This design was run with a modified .lib file in place of the original IHP SG13G2 PDK's. Gate delays, capacitances and power were changed (see the excerpt below), so these are not the results of the original IHP SG13G2. The PDK's .lef, .gds and wire RC files are unchanged.

[src/rtl/dcache_line_serializer.sv]
// rtl/dcache_line_serializer.sv - splits cache line fills/writebacks into bus-width memory beats
//
// Ports:
//   clk_i, rst_ni        clock, asynchronous active-low reset
//   dcache_req_i         line request, held by the cache until dcache_ack_o
//   dcache_we_i          1 = writeback, 0 = fill
//   dcache_addr_i        line address (offset bits ignored)
//   dcache_wdata_i       writeback line
//   dcache_rdata_o       assembled fill line (registered, held between fills)
//   dcache_ack_o         one-cycle line-complete pulse
//   bus_req_o/we_o       beat request / write enable
//   bus_addr_o           beat byte address
//   bus_wdata_o/sel_o    beat write data / byte enables
//   bus_rdata_i/ack_i    beat read data / beat complete (may be combinational to bus_req_o)

module dcache_line_serializer #(
  parameter int LINE_WIDTH = 128,
  parameter int BUS_WIDTH  = 32,
  parameter int ADDR_WIDTH = 32
) (
  input  logic                    clk_i,
  input  logic                    rst_ni,
  input  logic                    dcache_req_i,
  input  logic                    dcache_we_i,
  input  logic [ADDR_WIDTH-1:0]   dcache_addr_i,
  input  logic [LINE_WIDTH-1:0]   dcache_wdata_i,
  output logic [LINE_WIDTH-1:0]   dcache_rdata_o,
  output logic                    dcache_ack_o,
  output logic                    bus_req_o,
  output logic                    bus_we_o,
  output logic [ADDR_WIDTH-1:0]   bus_addr_o,
  output logic [BUS_WIDTH-1:0]    bus_wdata_o,
  output logic [BUS_WIDTH/8-1:0]  bus_sel_o,
  input  logic [BUS_WIDTH-1:0]    bus_rdata_i,
  input  logic                    bus_ack_i
);

  localparam int BEATS     = LINE_WIDTH / BUS_WIDTH;
  localparam int OFF_BITS  = $clog2(LINE_WIDTH / 8);
  localparam int BYTE_BITS = $clog2(BUS_WIDTH / 8);
  // A single-beat line still needs a one-bit counter to keep the declarations legal.
  localparam int CNT_W     = (BEATS > 1) ? $clog2(BEATS) : 1;

  localparam logic [ADDR_WIDTH-1:0] OFF_MASK = ADDR_WIDTH'((64'd1 << OFF_BITS) - 64'd1);
  localparam logic [CNT_W-1:0]      LAST_CNT = CNT_W'(BEATS - 1);

  typedef enum logic [1:0] {
    S_IDLE = 2'd0,
    S_BEAT = 2'd1,
    S_DONE = 2'd2
  } state_e;

  state_e                  state_q, state_d;
  logic [CNT_W-1:0]        cnt_q, cnt_d;
  logic [ADDR_WIDTH-1:0]   base_q, base_d;
  logic                    we_q, we_d;
  logic [LINE_WIDTH-1:0]   wline_q, wline_d;
  logic [LINE_WIDTH-1:0]   rline_q, rline_d;

  // State and datapath registers.
  always_ff @(posedge clk_i or negedge rst_ni) begin
    if (!rst_ni) begin
      state_q <= S_IDLE;
      cnt_q   <= '0;
      base_q  <= '0;
      we_q    <= 1'b0;
      wline_q <= '0;
      rline_q <= '0;
    end else begin
      state_q <= state_d;
      cnt_q   <= cnt_d;
      base_q  <= base_d;
      we_q    <= we_d;
      wline_q <= wline_d;
      rline_q <= rline_d;
    end
  end

  // Next state and register updates. Cache-side inputs are only looked at in
  // IDLE, so a transfer in flight always runs to its last beat.
  always_comb begin
    state_d = state_q;
    cnt_d   = cnt_q;
    base_d  = base_q;
    we_d    = we_q;
    wline_d = wline_q;
    rline_d = rline_q;
    case (state_q)
      S_IDLE: begin
        if (dcache_req_i) begin
          // Masking keeps base aligned; low bits are never stored.
          base_d  = dcache_addr_i & ~OFF_MASK;
          we_d    = dcache_we_i;
          wline_d = dcache_wdata_i;
          cnt_d   = '0;
          state_d = S_BEAT;
        end
      end
      S_BEAT: begin
        if (bus_ack_i) begin
          if (!we_q) begin
            rline_d[cnt_q*BUS_WIDTH +: BUS_WIDTH] = bus_rdata_i;
          end
          if (cnt_q == LAST_CNT) begin
            state_d = S_DONE;
          end else begin
            cnt_d = cnt_q + 1'b1;
          end
        end
      end
      S_DONE: begin
        state_d = S_IDLE;
      end
      default: begin
        state_d = S_IDLE;
      end
    endcase
  end

  // Outputs depend only on registers; nothing from dcache_* reaches the bus
  // without passing through a flop.
  always_comb begin
    bus_req_o    = 1'b0;
    bus_we_o     = 1'b0;
    bus_addr_o   = '0;
    bus_wdata_o  = '0;
    bus_sel_o    = '0;
    dcache_ack_o = 1'b0;
    case (state_q)
      S_BEAT: begin
        bus_req_o  = 1'b1;
        bus_we_o   = we_q;
        bus_sel_o  = '1;
        // base offset bits are zero, so OR-ing in the beat index forms the address.
        bus_addr_o = base_q | (ADDR_WIDTH'(cnt_q) << BYTE_BITS);
        if (we_q) begin
          bus_wdata_o = wline_q[cnt_q*BUS_WIDTH +: BUS_WIDTH];
        end
      end
      S_DONE: begin
        dcache_ack_o = 1'b1;
      end
      default: begin
      end
    endcase
  end

  assign dcache_rdata_o = rline_q;

endmodule

[config.mk]
export PLATFORM = ihp-sg13g2
export DESIGN_NAME = dcache_line_serializer
export DESIGN_NICKNAME = d
export VERILOG_FILES = /design/src/rtl/dcache_line_serializer.sv
export SDC_FILE = /design/constraint.sdc
export NUM_CORES = 1
export LEC_CHECK = 0
export BUFFER_PORTS_ARGS = -buffer_cell sg13g2_buf_2
export CORE_ASPECT_RATIO = 1.25
export CORE_MARGIN = 25
export CORE_UTILIZATION = 45
export DETAILED_ROUTE_END_ITERATION = 8
export HOLD_SLACK_MARGIN = 0.1
export LIB_FILES = /design/modified/sg13g2_stdcell_typ_1p20V_25C.lib
export PLACE_DENSITY = 0.76
export SLEW_MARGIN = 20
export SYNTH_ARGS = -nofsm -noshare
export SYNTH_HDL_FRONTEND = slang
export SYNTH_SLANG_ARGS = --single-unit
[constraint.sdc]
create_clock -name clk_i -period 1.9 [get_ports clk_i]
set_input_delay 0 -clock clk_i [delete_from_list [all_inputs] [get_ports clk_i]]
set_output_delay 0 -clock clk_i [all_outputs]
set_load 0.05 [all_outputs]
[ihp-sg13g2_excerpts/config.mk]
# Excerpt of ihp-sg13g2/config.mk
# The design's config.mk overrides what is set with ?=.
export DONT_USE_CELLS += \
sg13g2_lgcp_1 \
sg13g2_sighold \
sg13g2_slgcp_1 \
sg13g2_dfrbp_2
export IO_PLACER_V ?= Metal2
export IO_PLACER_H ?= Metal3
export MIN_ROUTING_LAYER    ?= Metal2
export MAX_ROUTING_LAYER    ?= Metal5
[ihp-sg13g2_excerpts/tech.lef]
# Excerpt of ihp-sg13g2/lef/sg13g2_tech.lef
LAYER Metal1
  TYPE ROUTING ;
  DIRECTION HORIZONTAL ;
  PITCH 0.42 ;
  WIDTH 0.16 ;
END Metal1
LAYER Metal2
  TYPE ROUTING ;
  DIRECTION VERTICAL ;
  PITCH 0.48 ;
  WIDTH 0.20 ;
END Metal2
LAYER Metal3
  TYPE ROUTING ;
  DIRECTION HORIZONTAL ;
  PITCH 0.42 ;
  WIDTH 0.20 ;
END Metal3
LAYER Metal4
  TYPE ROUTING ;
  DIRECTION VERTICAL ;
  PITCH 0.48 ;
  WIDTH 0.20 ;
END Metal4
LAYER Metal5
  TYPE ROUTING ;
  DIRECTION HORIZONTAL ;
  PITCH 0.42 ;
  WIDTH 0.20 ;
END Metal5
# Excerpt of ihp-sg13g2/lef/sg13g2_stdcell.lef
SITE CoreSite
  CLASS CORE ;
  SIZE 0.48 BY 3.78 ;
END CoreSite
[ihp-sg13g2_excerpts/setRC.tcl]
# Excerpt of ihp-sg13g2/setRC.tcl
# kohm/um and pF/um, for estimates until the routed wires are extracted.
set_layer_rc -layer Metal2 -resistance 2.53519E-03 -capacitance 1.69121E-04
set_layer_rc -layer Metal3 -resistance 1.54329E-03 -capacitance 1.82832E-04
set_layer_rc -layer Metal4 -resistance 6.31424E-04 -capacitance 1.66454E-04
set_layer_rc -layer Metal5 -resistance 6.84051E-04 -capacitance 8.57431E-05
set_wire_rc -signal -resistance 2.07259E-03 -capacitance 1.73072E-04
set_wire_rc -clock -resistance 2.48603E-03 -capacitance 1.44812E-04
[ihp-sg13g2_excerpts/modified/cells.lib]
/* modified .lib: these are not the original PDK's values */
/* An excerpt, not the whole library; the values are the modified ones that the flow read. It holds,
   for a selection of cell families, the type with the most instances after synthesis of the first
   run. Some cells of the worst setup path after layout of the first run are included. Delay tables
   are given for some arcs of that path, cut to the rows and columns near its slews and loads. Where
   several tables fit an arc's edges, the slowest sets its delay; tables that set no delay on this
   path are left out. Further tables are examples, with their first few index points only. Other
   cells, attributes and tables are omitted. */
/* /design/modified/sg13g2_stdcell_typ_1p20V_25C.lib (modified) */
library (sg13g2_stdcell_typ_1p20V_25C) {
  delay_model : table_lookup;
  capacitive_load_unit (1,pf);
  leakage_power_unit : "1pW";
  time_unit : "1ns";
  voltage_unit : "1V";
  nom_voltage : 1.2;
  power_lut_template (POWER_7x7ds1) {
    variable_1 : input_transition_time;
    variable_2 : total_output_net_capacitance;
  }
  lu_table_template (TIMING_DELAY_7x7ds1) {
    variable_1 : input_net_transition;
    variable_2 : total_output_net_capacitance;
  }
  power_lut_template (passive_POWER_7x1ds1) {
    variable_1 : input_transition_time;
  }
  cell (sg13g2_a21oi_1) {
    area : 9.072;
    cell_leakage_power : 248.415;
    pin (Y) {
      direction : "output";
      function : "!((A1*A2)+B1)";
      timing () {
        related_pin : "A1";
        timing_sense : negative_unate;
        timing_type : combinational;
        cell_rise (TIMING_DELAY_7x7ds1) {
          index_1 ("0.0186, 0.0966");
          index_2 ("0.001, 0.0234");
          values ( \
            "0.0558231, 0.212657", \
            "0.0864509, 0.251283" \
          );
        }
      }
    }
    pin (A1) {
      direction : "input";
      capacitance : 0.00343587;
      rise_capacitance : 0.00340395;
      fall_capacitance : 0.00346779;
    }
    pin (A2) {
      direction : "input";
      capacitance : 0.00347642;
      rise_capacitance : 0.00352923;
      fall_capacitance : 0.0034236;
    }
    pin (B1) {
      direction : "input";
      capacitance : 0.00328125;
      rise_capacitance : 0.00336163;
      fall_capacitance : 0.00320088;
    }
  }
  cell (sg13g2_and2_1) {
    area : 9.072;
    cell_leakage_power : 147.243;
    pin (X) {
      direction : "output";
      function : "(A*B)";
      timing () {
        related_pin : "A";
        timing_sense : positive_unate;
        timing_type : combinational;
        cell_rise (TIMING_DELAY_7x7ds1) {
          index_1 ("0.0186, 0.0966, 0.174");
          index_2 ("0.001, 0.0234, 0.039");
          values ( \
            "0.0583418, 0.118872, 0.157331", \
            "0.0866687, 0.148056, 0.186447", \
            "0.105258, 0.167372, 0.205962" \
          );
        }
      }
    }
    pin (A) {
      direction : "input";
      capacitance : 0.0033816;
      rise_capacitance : 0.00338401;
      fall_capacitance : 0.00337918;
    }
    pin (B) {
      direction : "input";
      capacitance : 0.00337304;
      rise_capacitance : 0.00344403;
      fall_capacitance : 0.00330204;
    }
  }
  cell (sg13g2_buf_2) {
    area : 9.072;
    pin (X) {
      direction : "output";
      function : "A";
      timing () {
        related_pin : "A";
        timing_sense : positive_unate;
        timing_type : combinational;
        cell_fall (TIMING_DELAY_7x7ds1) {
          index_1 ("0.0186, 0.0966, 0.174");
          index_2 ("0.0468, 0.078");
          values ( \
            "0.156887, 0.201864", \
            "0.204991, 0.250076", \
            "0.237961, 0.283242" \
          );
        }
      }
    }
    pin (A) {
      direction : "input";
      capacitance : 0.00290738;
      rise_capacitance : 0.00295593;
      fall_capacitance : 0.00285883;
    }
  }
  cell (sg13g2_buf_4) {
    area : 14.5152;
    pin (X) {
      direction : "output";
      function : "A";
      timing () {
        related_pin : "A";
        timing_sense : positive_unate;
        timing_type : combinational;
        cell_rise (TIMING_DELAY_7x7ds1) {
          index_1 ("0.0186, 0.0966");
          index_2 ("0.001, 0.0936, 0.156");
          values ( \
            "0.0907043, 0.187484, 0.243832", \
            "0.144079, 0.242373, 0.298428" \
          );
        }
      }
    }
    pin (A) {
      direction : "input";
      capacitance : 0.00410939;
      rise_capacitance : 0.00428371;
      fall_capacitance : 0.00393507;
    }
  }
  cell (sg13g2_buf_8) {
    area : 23.5872;
    cell_leakage_power : 1537.77;
    pin (X) {
      direction : "output";
      function : "A";
      internal_power () {
        related_pin : "A";
        rise_power (POWER_7x7ds1) {
          index_1 ("0.0186, 0.0966, 0.174");
          index_2 ("0.001, 0.1872");
          values ( \
            "0.0450253, 0.0501748", \
            "0.0441384, 0.0477016", \
            "0.0446926, 0.0469558" \
          );
        }
      }
    }
    pin (A) {
      direction : "input";
      capacitance : 0.00950802;
      rise_capacitance : 0.00966682;
      fall_capacitance : 0.00934922;
    }
  }
  cell (sg13g2_dfrbpq_1) {
    area : 48.9888;
    cell_leakage_power : 694.302;
    pin (Q) {
      direction : "output";
      function : "IQ";
    }
    pin (CLK) {
      direction : "input";
      capacitance : 0.00254811;
      rise_capacitance : 0.0027318;
      fall_capacitance : 0.00233379;
      internal_power () {
        rise_power (passive_POWER_7x1ds1) {
          index_1 ("0.0186, 0.0966, 0.174");
          values ( \
            "0.0175644, 0.0169502, 0.0169922" \
          );
        }
      }
    }
    pin (D) {
      direction : "input";
      capacitance : 0.00130605;
      rise_capacitance : 0.00129677;
      fall_capacitance : 0.00131534;
    }
    pin (RESET_B) {
      direction : "input";
      capacitance : 0.00467973;
      rise_capacitance : 0.00468886;
      fall_capacitance : 0.00467211;
    }
    ff (IQ,IQN) {
      clear : "RESET_B'";
      clocked_on : "CLK";
      next_state : "D";
    }
  }
  cell (sg13g2_dfrbpq_2) {
    area : 50.8032;
    pin (Q) {
      direction : "output";
      function : "IQ";
      timing () {
        related_pin : "CLK";
        timing_sense : non_unate;
        timing_type : rising_edge;
        cell_rise (TIMING_DELAY_7x7ds1) {
          index_1 ("0.0186, 0.0966");
          index_2 ("0.001, 0.0468");
          values ( \
            "0.278015, 0.397147", \
            "0.340346, 0.459463" \
          );
        }
      }
    }
    pin (CLK) {
      direction : "input";
      capacitance : 0.00255674;
      rise_capacitance : 0.00274074;
      fall_capacitance : 0.00234205;
    }
    pin (D) {
      direction : "input";
      capacitance : 0.00130942;
      rise_capacitance : 0.00130026;
      fall_capacitance : 0.00131858;
    }
    pin (RESET_B) {
      direction : "input";
      capacitance : 0.00472026;
      rise_capacitance : 0.00472979;
      fall_capacitance : 0.00471232;
    }
    ff (IQ,IQN) {
      clear : "RESET_B'";
      clocked_on : "CLK";
      next_state : "D";
    }
  }
  cell (sg13g2_inv_1) {
    area : 5.4432;
    cell_leakage_power : 122.226;
    pin (Y) {
      direction : "output";
      function : "!(A)";
      timing () {
        related_pin : "A";
        timing_sense : negative_unate;
        timing_type : combinational;
        cell_rise (TIMING_DELAY_7x7ds1) {
          index_1 ("0.0186, 0.0966");
          index_2 ("0.001, 0.0234");
          values ( \
            "0.0215929, 0.0891417", \
            "0.0418251, 0.133748" \
          );
        }
      }
    }
    pin (A) {
      direction : "input";
      capacitance : 0.00335492;
      rise_capacitance : 0.00341546;
      fall_capacitance : 0.00329438;
    }
  }
  cell (sg13g2_mux2_1) {
    area : 18.144;
    cell_leakage_power : 325.167;
    pin (X) {
      direction : "output";
      function : "(!S*A0)+(S*A1)";
      internal_power () {
        related_pin : "S";
        rise_power (POWER_7x7ds1) {
          index_1 ("0.0186, 0.0966");
          index_2 ("0.001, 0.0234");
          values ( \
            "0.0112552, 0.0117271", \
            "0.0111419, 0.0115899" \
          );
        }
      }
    }
    pin (A0) {
      direction : "input";
      capacitance : 0.00278055;
      rise_capacitance : 0.00282301;
      fall_capacitance : 0.00273808;
    }
    pin (A1) {
      direction : "input";
      capacitance : 0.00288461;
      rise_capacitance : 0.0029269;
      fall_capacitance : 0.00284232;
    }
    pin (S) {
      direction : "input";
      capacitance : 0.00505031;
      rise_capacitance : 0.00509659;
      fall_capacitance : 0.00500403;
    }
  }
  cell (sg13g2_mux4_1) {
    area : 38.1024;
    pin (X) {
      direction : "output";
      function : "(A0*(!S0*!S1))+(A1*(S0*!S1))+(A2*(!S0*S1))+(A3*(S0*S1))";
      timing () {
        related_pin : "S0";
        timing_sense : negative_unate;
        timing_type : combinational;
        when : "(A2 * !A3 * S1)";
        cell_fall (TIMING_DELAY_7x7ds1) {
          index_1 ("0.0186, 0.0966");
          index_2 ("0.001, 0.0234, 0.039");
          values ( \
            "0.284459, 0.402637, 0.461367", \
            "0.342265, 0.460237, 0.519125" \
          );
        }
      }
    }
    pin (A0) {
      direction : "input";
      capacitance : 0.0027824;
      rise_capacitance : 0.00282588;
      fall_capacitance : 0.00273892;
    }
    pin (A1) {
      direction : "input";
      capacitance : 0.00275974;
      rise_capacitance : 0.00280055;
      fall_capacitance : 0.00271894;
    }
    pin (A2) {
      direction : "input";
      capacitance : 0.00278105;
      rise_capacitance : 0.0028228;
      fall_capacitance : 0.0027393;
    }
    pin (A3) {
      direction : "input";
      capacitance : 0.00284281;
      rise_capacitance : 0.00288339;
      fall_capacitance : 0.00280222;
    }
    pin (S0) {
      direction : "input";
      capacitance : 0.00824878;
      rise_capacitance : 0.00983066;
      fall_capacitance : 0.0066669;
    }
    pin (S1) {
      direction : "input";
      capacitance : 0.00501805;
      rise_capacitance : 0.0050733;
      fall_capacitance : 0.0049628;
    }
  }
  cell (sg13g2_nand2_1) {
    area : 7.2576;
    cell_leakage_power : 90.9951;
    pin (Y) {
      direction : "output";
      function : "!(A*B)";
      timing () {
        related_pin : "A";
        timing_sense : negative_unate;
        timing_type : combinational;
        cell_rise (TIMING_DELAY_7x7ds1) {
          index_1 ("0.0186, 0.0966, 0.174");
          index_2 ("0.001, 0.0234");
          values ( \
            "0.0256713, 0.0981521", \
            "0.0493873, 0.14635", \
            "0.0612226, 0.184538" \
          );
        }
      }
    }
    pin (A) {
      direction : "input";
      capacitance : 0.00265506;
      rise_capacitance : 0.00269343;
      fall_capacitance : 0.00261668;
    }
    pin (B) {
      direction : "input";
      capacitance : 0.00273987;
      rise_capacitance : 0.00284835;
      fall_capacitance : 0.00263138;
    }
  }
  cell (sg13g2_nor2b_1) {
    area : 9.072;
    cell_leakage_power : 302.199;
    pin (Y) {
      direction : "output";
      function : "!(A+!B_N)";
      timing () {
        related_pin : "B_N";
        timing_sense : positive_unate;
        timing_type : combinational;
        cell_fall (TIMING_DELAY_7x7ds1) {
          index_1 ("0.0186, 0.0966, 0.174");
          index_2 ("0.001, 0.0234, 0.039");
          values ( \
            "0.0707144, 0.135503, 0.177498", \
            "0.110789, 0.176994, 0.219083", \
            "0.135665, 0.203047, 0.245215" \
          );
        }
      }
    }
    pin (A) {
      direction : "input";
      capacitance : 0.00266037;
      rise_capacitance : 0.00272762;
      fall_capacitance : 0.00259312;
    }
    pin (B_N) {
      direction : "input";
      capacitance : 0.002062;
      rise_capacitance : 0.00208948;
      fall_capacitance : 0.00203452;
    }
  }
  cell (sg13g2_o21ai_1) {
    area : 9.072;
    cell_leakage_power : 214.022;
    pin (Y) {
      direction : "output";
      function : "!((A1+A2)*B1)";
      timing () {
        related_pin : "A1";
        timing_sense : negative_unate;
        timing_type : combinational;
        cell_rise (TIMING_DELAY_7x7ds1) {
          index_1 ("0.0186, 0.0966");
          index_2 ("0.001, 0.0234, 0.039");
          values ( \
            "0.0995938, 0.333204, 0.493166", \
            "0.142069, 0.381488, 0.541871" \
          );
        }
      }
    }
    pin (A1) {
      direction : "input";
      capacitance : 0.00310183;
      rise_capacitance : 0.00318705;
      fall_capacitance : 0.00301661;
    }
    pin (A2) {
      direction : "input";
      capacitance : 0.00307335;
      rise_capacitance : 0.00324534;
      fall_capacitance : 0.00290137;
    }
    pin (B1) {
      direction : "input";
      capacitance : 0.00295286;
      rise_capacitance : 0.00303565;
      fall_capacitance : 0.00287007;
    }
  }
  cell (sg13g2_tielo) {
    area : 7.2576;
    cell_leakage_power : 78.0948;
    pin (L_LO) {
      direction : "output";
      function : "0";
    }
  }
}
Results with the modified .lib:
# == Use of the excerpt's cells after synthesis of the first run ==
# synth_cell_usage
lib_cell,n,area_um2
dfrbpq_1,289,14157.8
mux2_1,281,5098.5
nor2b_1,35,317.5
mux4_1,32,1219.3
and2_1,30,272.2
buf_8,21,495.3
buf_2,12,108.9
buf_4,3,43.5
inv_1,3,16.3
nand2_1,2,14.5
a21oi_1,1,9.1
o21ai_1,1,9.1
tielo,1,7.3
types not in the excerpt (11),39,854.6
all cells,750,22623.8

# == Cell delays on the worst setup path of the routed design of the first run ==
# Loads are pin plus wire capacitance. Wire resistance can move a delay away from a plain table lookup.
# layout_launch
path_kind,reg2out
launch_clock_arrival_ns,0.4195
# layout_arcs
lib_cell,pins,edges,input_wire_delay_ns,input_transition_ns,load_pF,cell_delay_ns,out_arrival_ns
dfrbpq_2,CLK -> Q,rise -> rise,0.0000,0.0338,0.0303,0.3660,0.7855
buf_8,A -> X,rise -> rise,0.0004,0.1200,0.0967,0.1755,0.9614
buf_4,A -> X,rise -> rise,0.0046,0.0806,0.0417,0.1758,1.1418
mux4_1,S0 -> X,rise -> fall,0.0008,0.0740,0.0095,0.3701,1.5128
nor2b_1,B_N -> Y,fall -> fall,0.0001,0.0827,0.0113,0.1340,1.6469
buf_2,A -> X,fall -> fall,0.0002,0.0626,0.0564,0.1971,1.8442
# layout_path_end
arrival_ns,1.8454
required_time_ns,1.9000
path_slack_ns,0.0546

Results with the modified .lib:
==> flow_summary.json, run 1 <==
{
  "maxSlewHeadroom_pct": 88.0,
  "grt_max_degree": 9,
  "num_rows": 65,
  "cts_tree": "built",
  "groute.usage.overall_pct": 10.0,
  "setup_ws_ps": 54.6,
  "metal4_length_mm": 1.15,
  "synth_warnings": 1,
  "cp_top_family": "buffers and inverters",
  "drive_above_1_share_pct": 35.6,
  "finClkSkew_ps": 9.39,
  "taps": 0,
  "insertedDiodeCount": 0,
  "critPathKind": "register to primary output",
  "clockBufferDepth": 3,
  "timing.fmax_mhz": 542,
  "core_area_um2": 49100,
  "ys_ff_latch": 289,
  "ys_top_cells_by_area": "dfrbpq_1 (63%), mux2_1 (23%), mux4_1 (5.4%)",
  "r2r_slack_ps": 80,
  "die_area_um2": 75300,
  "area_growth_pct": 40.5,
  "cp_data_arrival_time_ps": 1850,
  "root_buffer": "buf_8",
  "fin_area_um2": 31800,
  "grt.overflow.total": 0,
  "start_util_pct": 46.1,
  "clock_sinks": 289,
  "place_area_um2": 26200,
  "crit-reg2reg-launch": "state_q[1]",
  "cts_buffers": 46,
  "drt_iter0_markers": 578,
  "ant_nets": 0,
  "first_pass_iters": 4,
  "status": "finished clean",
  "synth.cells.most_frequent": "dfrbpq_1 (289), mux2_1 (281), nor2b_1 (35)",
  "num_vias": 8904,
  "whs_ps": 165,
  "fp.dieH_um": 301,
  "place_ws_ps": -234,
  "n_fill_cell": 1940,
  "hold_viol": 0,
  "drc": 0,
  "rsz0062_at_grt": "yes",
  "cp_cell_sequence": "buf_8 -> buf_4 -> mux4_1 -> nor2b_1 -> buf_2",
  "power_mw": 39.4,
  "critical_path_required_ps": 1900,
  "dr_wl_metal3_mm": 26.5,
  "finalWirelength_mm": 60.1,
  "portBuffers": 389,
  "antenna_found_initial": 0,
  "critPathSlowestCell": "dfrbpq_2",
  "hpwlAfterDp_mm": 41.7,
  "synth_most_common_cell": "dfrbpq_1",
  "cp-start-kind": "register",
  "htreeDepth": 3,
  "p_leak_nw": 2180,
  "clk-insertion-delay-late_ps": 420,
  "post_synth.cell_area_avg_um2": 30.2,
  "worstSetupStartpoint": "cnt_q[0]",
  "syn_area_um2": 22600,
  "worstPathMaxFanout": 7,
  "fin_crit_sh_pct": 97.1,
  "setup_violations": 0,
  "io_pins": 396,
  "grt_pass1_vias": 9684,
  "wl_metal2_mm": 32.4,
  "tightest_slew_ps": 301,
  "fin_crit_ps": 1850,
  "critical_path.endpoint_type": "primary output",
  "clkTransAtPathRegs_ps": 30,
  "avgViaCountPerCell": 6.05,
  "yosys.area.top_type": "dfrbpq_1",
  "p_per_area_nw_per_um2": 1240,
  "seq_area_frac_synth_pct": 62.6,
  "setup_tns_ps": 0,
  "synthCells": 750,
  "wl_per_cell_um": 40.9,
  "netlist.area_leader.share_pct": 62.6,
  "critPathMaxStageDelay_ps": 370,
  "gp_congestion": 0.616,
  "drv_fanout": 0,
  "cap_violations": 0,
  "synthFlopType": "dfrbpq_1",
  "maxSlewViolCount": 0,
  "grt_pass1_wl_mm": 83.5,
  "critPathBufInv": 3,
  "ir_worst_vdd_v": 0.0198,
  "nets": 1665,
  "die_w_um": 251,
  "hold_class": "input pin to asynchronous set/reset pin",
  "ys_types": 24
}
repair_timing:
action	4_1_cts	5_1_grt
gates resized for setup	30	47
pin swaps	1	0
setup endpoints to repair	85	91
setup buffers	1	3
hold buffers	191	0
hold endpoints to repair	288	0
state kept, by name (all words and copies together), names as in the netlist:
register	flops
base_q	28
cnt_q	2
dcache_rdata_o	128
state_q	2
we_q	1
wline_q	128
final timing paths:
path | to | depth (start not counted)
max | bus_wdata_o[23] | 5
min | wline_q[108] | 2
max reg2reg | wline_q[21] | 5
min reg2reg | state_q[0] | 1
max in group asynchronous | base_q[7] | 4
min in group clk_i | wline_q[44] | 3
logic make-up after synthesis:
| logic type | Yosys count | synth area share, % |
|---|---|---|
| AOI/OAI and AO/OA | 2 | 0.0802 |
| buffers and inverters | 61 | 5.66 |
| DFF | 289 | 62.6 |
| muxes | 317 | 28.3 |
| other | 1 | 0.0321 |
| and+or+nand+nor | 80 | 3.37 |
layout by cell type (no fill, tap or decap), drive strengths merged:
cell	netlist	final
a21oi	1	1
tielo	1	2
dlygate4sd3	0	191
nor2b	35	35
mux4	32	32
nor4	2	2
nand3	1	1
nand2b	1	1
nand4	1	1
nand2	2	2
dfrbpq	289	289
o21ai	1	1
nor2	3	3
nand3b	1	1
buf	58	587
nor3	4	4
mux2	285	285
inv	3	3
and2	30	30
per-layer routing:
metal	track usage, %	part of all wire (%)
Metal2	25.0	54
Metal3	15.8	44
Metal4	0.224	1.9
Metal5	0	0
power breakdown:
| part | total [mW] | switching [mW] | internal [mW] |
|---|---|---|---|
| Sequential | 20.9 | 1.19 | 19.7 |
| Combinational | 12.5 | 6.30 | 6.22 |
| Clock | 5.99 | 1.77 | 4.22 |
metrics by stage:
stage               util, %  cells
finish                 64.8   1471
floorplan                 -    751
global route           64.8   1471
CTS                    64.3   1468
global placement       53.4   1222
detailed placement     53.4   1225
final cells by class:
type | instances | area (um2) | area share [%]
Multi-Input combinational cell | 399 | 7210 | 22.7
Tie cell | 2 | 14.5 | 0.0457
Timing Repair Buffer | 727 | 8300 | 26.1
Sequential cell | 289 | 14200 | 44.6
Clock buffer | 51 | 2080 | 6.54
Inverter | 3 | 16.3 | 0.0514
No activity file was read; power rests on OpenSTA's default activity.
==> run 2, diff against run 1 <==
--- a/config.mk
+++ b/config.mk
@@ -13,6 +13,8 @@
 export HOLD_SLACK_MARGIN = 0.1
 export LIB_FILES = /design/modified/sg13g2_stdcell_typ_1p20V_25C.lib
 export PLACE_DENSITY = 0.76
+export RECOVER_POWER = 100
+export SETUP_SLACK_MARGIN = 0.3
 export SLEW_MARGIN = 20
 export SYNTH_ARGS = -nofsm -noshare
 export SYNTH_HDL_FRONTEND = slang
Results with the modified .lib:
==> run 2 against run 1 <==
Effect of this change: combinational power increased by 16%; clock skew increased by 3.1 ps; critical path depth increased by 2; cell count increased by 3.2%; die area unchanged; via count increased by 6.9%; design area increased by 7.0%; clock power increased by 1%; critical endpoint is now dcache_rdata_o[107].
==> flow_summary.json, run 2 (synthesis gave the netlist of run 1 again) <==
{
  "critPathKind": "register to register",
  "final_common_cell": "dfrbpq_1",
  "drc": 0,
  "instances_no_fill": 1518,
  "wl_metal2_mm": 37.7,
  "cp_common_cell": "buf_8",
  "hpwlAfterDp_mm": 41.7,
  "r2r_slack_ps": 90,
  "worstPathMaxFanout": 7,
  "cts_tree": "built",
  "area_growth_pct": 50.4,
  "clock_sinks": 289,
  "ir_worst_vdd_v": 0.0228,
  "rr_worst_depth": 7,
  "root_buffer": "buf_8",
  "fin_crit_ps": 1810,
  "ant_nets": 0,
  "first_pass_iters": 4,
  "die_area_um2": 75300,
  "drv_fanout": 0,
  "crit-reg2reg-launch": "state_q[1]",
  "fp.dieH_um": 301,
  "p_per_area_nw_per_um2": 1220,
  "htreeDepth": 3,
  "clk-insertion-delay-late_ps": 420,
  "cp-start-kind": "register",
  "fin_area_um2": 34000,
  "grt.overflow.total": 0,
  "grt_max_degree": 9,
  "critPathMaxStageDelay_ps": 320,
  "critPathSlowestCell": "dfrbpq_2",
  "drt_iter0_markers": 783,
  "hold_viol": 0,
  "timing.fmax_mhz": 552,
  "clkTransAtPathRegs_ps": 30,
  "dp_cells": 1225,
  "reg2reg_to": "dcache_rdata_o[107]",
  "maxSlewViolCount": 0,
  "core_area_um2": 49100,
  "cp_data_arrival_time_ps": 2020,
  "p_leak_nw": 2120,
  "die_w_um": 251,
  "io_pins": 396,
  "nets": 1712,
  "setup_tns_ps": 0,
  "rsz0062_at_grt": "yes",
  "cp_cell_sequence": "nand3b_1 -> buf_1 -> buf_8 -> nor3_1 -> buf_8 -> buf_4 -> mux2_1",
  "hold_class": "input pin to asynchronous set/reset pin",
  "grt_pass1_vias": 9942,
  "taps": 0,
  "final_cell_mix": "dfrbpq_1 (284), mux2_1 (281), buf_1 (256)",
  "drive_above_1_share_pct": 28.0,
  "antenna_found_initial": 0,
  "insertedDiodeCount": 0,
  "grt_pass1_wl_mm": 88.4,
  "portBuffers": 389,
  "finClkSkew_ps": 12.5,
  "status": "finished clean",
  "metal4_length_mm": 1.86,
  "avgViaCountPerCell": 6.27,
  "num_rows": 65,
  "groute.usage.overall_pct": 10.7,
  "maxSlewHeadroom_pct": 85.5,
  "num_vias": 9518,
  "wl_per_cell_um": 44.6,
  "place_area_um2": 26200,
  "gp_congestion": 0.616,
  "fin_crit_sh_pct": 95.3,
  "tightest_slew_ps": 363,
  "setup_violations": 0,
  "dr_wl_metal3_mm": 28.1,
  "cts_buffers": 46,
  "critical_path_required_ps": 2110,
  "cap_violations": 0,
  "power_mw": 41.5,
  "finalWirelength_mm": 67.7,
  "critical_path.endpoint_type": "register",
  "clockBufferDepth": 3,
  "start_util_pct": 46.1
}
==> run 2: worst max-delay path by stage <==
stage,start,endpoint,slack [ps],depth (start not counted)
2_1_floorplan,state_q[0],dcache_rdata_o[10],430,6
3_5_place_dp,state_q[0],dcache_rdata_o[16],-230,6
4_1_cts,cnt_q[0],bus_wdata_o[30],140,4
5_1_grt,state_q[1],base_q[23],-8,6
6_report,state_q[1],dcache_rdata_o[107],90,7
3_3_place_gp,cnt_q[1],bus_wdata_o[7],2,5
==> run 2: repair_timing <==
item                       4_1_cts  5_1_grt
hold buffers                   191        0
pin swaps                        2        4
hold endpoints to repair       288        0
setup endpoints to repair      319      311
gates resized for setup        218      172
setup buffers                   21       30
==> run 2: power by group <==
group / total (mW) / switching [mW] / internal [mW]
combinational: 14.5 / 6.86 / 7.64
sequential: 20.9 / 1.26 / 19.7
clock: 6.06 / 1.84 / 4.22
total: 41.5 / 9.96 / 31.5
==> run 2: through the flow <==
step           utilization [%]  hold slack [ps]  setup WS, ps
6_report                  69.3              327          90.0
5_1_grt                   69.3              311         -7.92
4_1_cts                   67.3              163           140
3_5_place_dp              53.4              278          -234
3_3_place_gp              53.4              282          1.89
2_1_floorplan                -              157           430
==> run 2: final cells by class <==
| cell class | count | area [um2] |
|---|---|---|
| inverters | 3 | 21.8 |
| flip-flops and latches | 289 | 14200 |
| repair buffers | 774 | 10400 |
| clock buffers | 51 | 2080 |
| multi-input cells | 399 | 7290 |
| tie cells | 2 | 14.5 |
| fillers | 1892 | 15000 |
==> run 2: metal layers <==
layer | vias up | share of wire (%) | global-route usage (%)
Metal4 | 0 | 2.7 | 0.494
Metal1 | 4486 | - | -
Metal2 | 4813 | 56 | 27.2
Metal5 | - | 0 | 0
Metal3 | 219 | 42 | 16.2
==> run 2: worst max-delay path, delay by kind of cell (launching register included) <==
kind | cells | cell delay [ps]
simple gates | 2 | 340
mux | 1 | 280
flops | 1 | 320
buf+inv | 4 | 660
==> run 3, diff against run 2 <==
--- a/config.mk
+++ b/config.mk
@@ -8,11 +8,11 @@
 export BUFFER_PORTS_ARGS = -buffer_cell sg13g2_buf_2
 export CORE_ASPECT_RATIO = 1.25
 export CORE_MARGIN = 25
-export CORE_UTILIZATION = 45
+export CORE_UTILIZATION = 48
 export DETAILED_ROUTE_END_ITERATION = 8
 export HOLD_SLACK_MARGIN = 0.1
 export LIB_FILES = /design/modified/sg13g2_stdcell_typ_1p20V_25C.lib
-export PLACE_DENSITY = 0.76
+export PLACE_DENSITY = 0.8
 export RECOVER_POWER = 100
 export SETUP_SLACK_MARGIN = 0.3
 export SLEW_MARGIN = 20
Results with the modified .lib:
==> run 3 against run 2 <==
Effect of this change: non-clock buffer count grew 2; via count grew 3.4%; sequential power is essentially flat; global-route usage grew 1.0 points; power shrank 0.40%; clock skew shrank 3.5 ps; first-iteration DRC count grew 7.0%; largest cell class unchanged; clock power grew 1%; die area shrank 5.1%; routed wire length grew 3.4%.
==> flow_summary.json, run 3 (synthesis gave the netlist of run 1 again) <==
{
  "status": "finished clean",
  "timing.fmax_mhz": 560,
  "grt.overflow.total": 0,
  "worstHoldPathCells": 3,
  "setup_violations": 0,
  "min_to": "base_q[29]",
  "fin_area_um2": 33600,
  "p_comb_share_pct": 34.5,
  "maxSlewViolCount": 0,
  "core_area_um2": 46100,
  "p_per_area_nw_per_um2": 1230,
  "internal_power_mw": 31.3,
  "finalWirelength_mm": 70.0,
  "p_sw_mw": 10.1,
  "rsz0062_at_grt": "yes",
  "p_leak_nw": 1880,
  "worstPathMaxFanout": 8,
  "hpwlAfterDp_mm": 41.6,
  "critical_path_required_ps": 2090,
  "drive_above_1_share_pct": 27.6,
  "critical_path.endpoint_type": "register",
  "maxSlewHeadroom_pct": 84.9,
  "clock_sinks": 289,
  "reg2reg_to": "base_q[11]",
  "fp.dieH_um": 293,
  "avgViaCountPerCell": 6.47,
  "switching_share_pct": 24.3,
  "drv_fanout": 0,
  "grt_max_degree": 9,
  "ant_nets": 0,
  "ir_worst_vdd_v": 0.0189,
  "portBuffers": 389,
  "hold_class": "input pin to register",
  "fin_crit_sh_pct": 93.9,
  "htreeDepth": 3,
  "area_growth_pct": 48.5,
  "cap_violations": 0,
  "drt_iter0_markers": 838,
  "num_vias": 9839,
  "rr_worst_depth": 8,
  "final_cell_mix": "dfrbpq_1 (285), mux2_1 (281), buf_1 (258)",
  "clockPowerShare_pct": 14.8,
  "taps": 0,
  "first_pass_iters": 4,
  "clockBufferDepth": 3,
  "place_area_um2": 26200,
  "drc": 0,
  "num_rows": 63,
  "cts_tree": "built",
  "grt_pass1_vias": 9979,
  "hold_viol": 0,
  "nets": 1714,
  "r2r_slack_ps": 120,
  "grt_pass1_wl_mm": 91.6,
  "cts_buffers": 46,
  "groute.usage.overall_pct": 11.7,
  "hp-start": "dcache_addr_i[29]",
  "clk-insertion-delay-late_ps": 430,
  "die_w_um": 244,
  "cp_data_arrival_time_ps": 1980,
  "critPathKind": "register to register",
  "io_pins": 396,
  "final_common_cell": "dfrbpq_1",
  "cp-start-kind": "register",
  "gp_congestion": 0.603,
  "wl_per_cell_um": 46.0,
  "finClkSkew_ps": 9.01,
  "p_seq_share_pct": 50.8,
  "power_mw": 41.3,
  "fin_crit_ps": 1780,
  "antenna_found_initial": 0,
  "insertedDiodeCount": 0,
  "root_buffer": "buf_8",
  "tightest_slew_ps": 378,
  "start_util_pct": 49.1,
  "clkTransAtPathRegs_ps": 40,
  "die_area_um2": 71500,
  "crit-reg2reg-launch": "state_q[0]"
}
## run 3: cell count changes in the layout (fill, tap and decap cells not counted), sizes merged
cell  previous run  this run
buf            634       636
## run 3: through the flow
step                      hold slack (ps)  setup slack (ps)  util (%)  cells  setup TNS, ps
after detailed placement              287             -37.4      56.9   1223           -179
after floorplan                       157               430         -    751              0
after global routing                  306              16.3      72.9   1520              0
final                                 336               115      72.9   1520              0
after CTS                             209               112      71.7   1485              0
after global placement                285              33.3      56.9   1223              0
## run 3: layout make-up
type	count	area [um2]
timing repair buffer	776	10000
clock buffer	51	2080
multi-input combinational	399	7280
tie	2	14.5
inverter	3	18.1
sequential	289	14200
fill	1653	12500
## run 3: routing by layer
metal / routed length (um) / global-route usage [%]
Metal5: 0 / 0
Metal2: 37800 / 30.4
Metal3: 28300 / 17.1
Metal4: 3820 / 0.755
## run 3: how the worst max path moves through the flow
stage / from / to / slack [ps] / depth (start not counted)
finish: state_q[0] / base_q[11] / 120 / 8
global route: state_q[0] / bus_wdata_o[29] / 20 / 8
CTS: state_q[0] / bus_wdata_o[17] / 110 / 7
detailed placement: state_q[1] / dcache_rdata_o[52] / -40 / 6
global placement: state_q[1] / dcache_rdata_o[45] / 30 / 6
floorplan: state_q[0] / dcache_rdata_o[10] / 430 / 6
## run 3: repair_timing
| item | 4_1_cts | 5_1_grt |
|---|---|---|
| endpoints found under the setup margin | 299 | 328 |
| resized for setup | 217 | 155 |
| setup buffers | 20 | 35 |
| pin swaps | 3 | 5 |
| hold endpoints to repair | 287 | 0 |
| hold buffers | 191 | 0 |
## run 3: power groups by stage
stage / combinational (mW) / clock (mW) / sequential, mW
4_1_cts: 13.7 / 6.00 / 20.8
5_1_grt: 14.8 / 6.33 / 21.2
6_report: 14.2 / 6.12 / 21.0
3_3_place_gp: 11.5 / 0 / 20.8
2_1_floorplan: 6.65 / 0 / 22.7
3_5_place_dp: 11.6 / 0 / 20.9
## run 3: worst max-delay path: stages (launching register included)
cell      delay, ps
dfrbpq_2        320
buf_1           100
nor3_2          170
buf_8           190
buf_1           110
buf_1           160
buf_16          150
buf_16          100
mux2_1          260
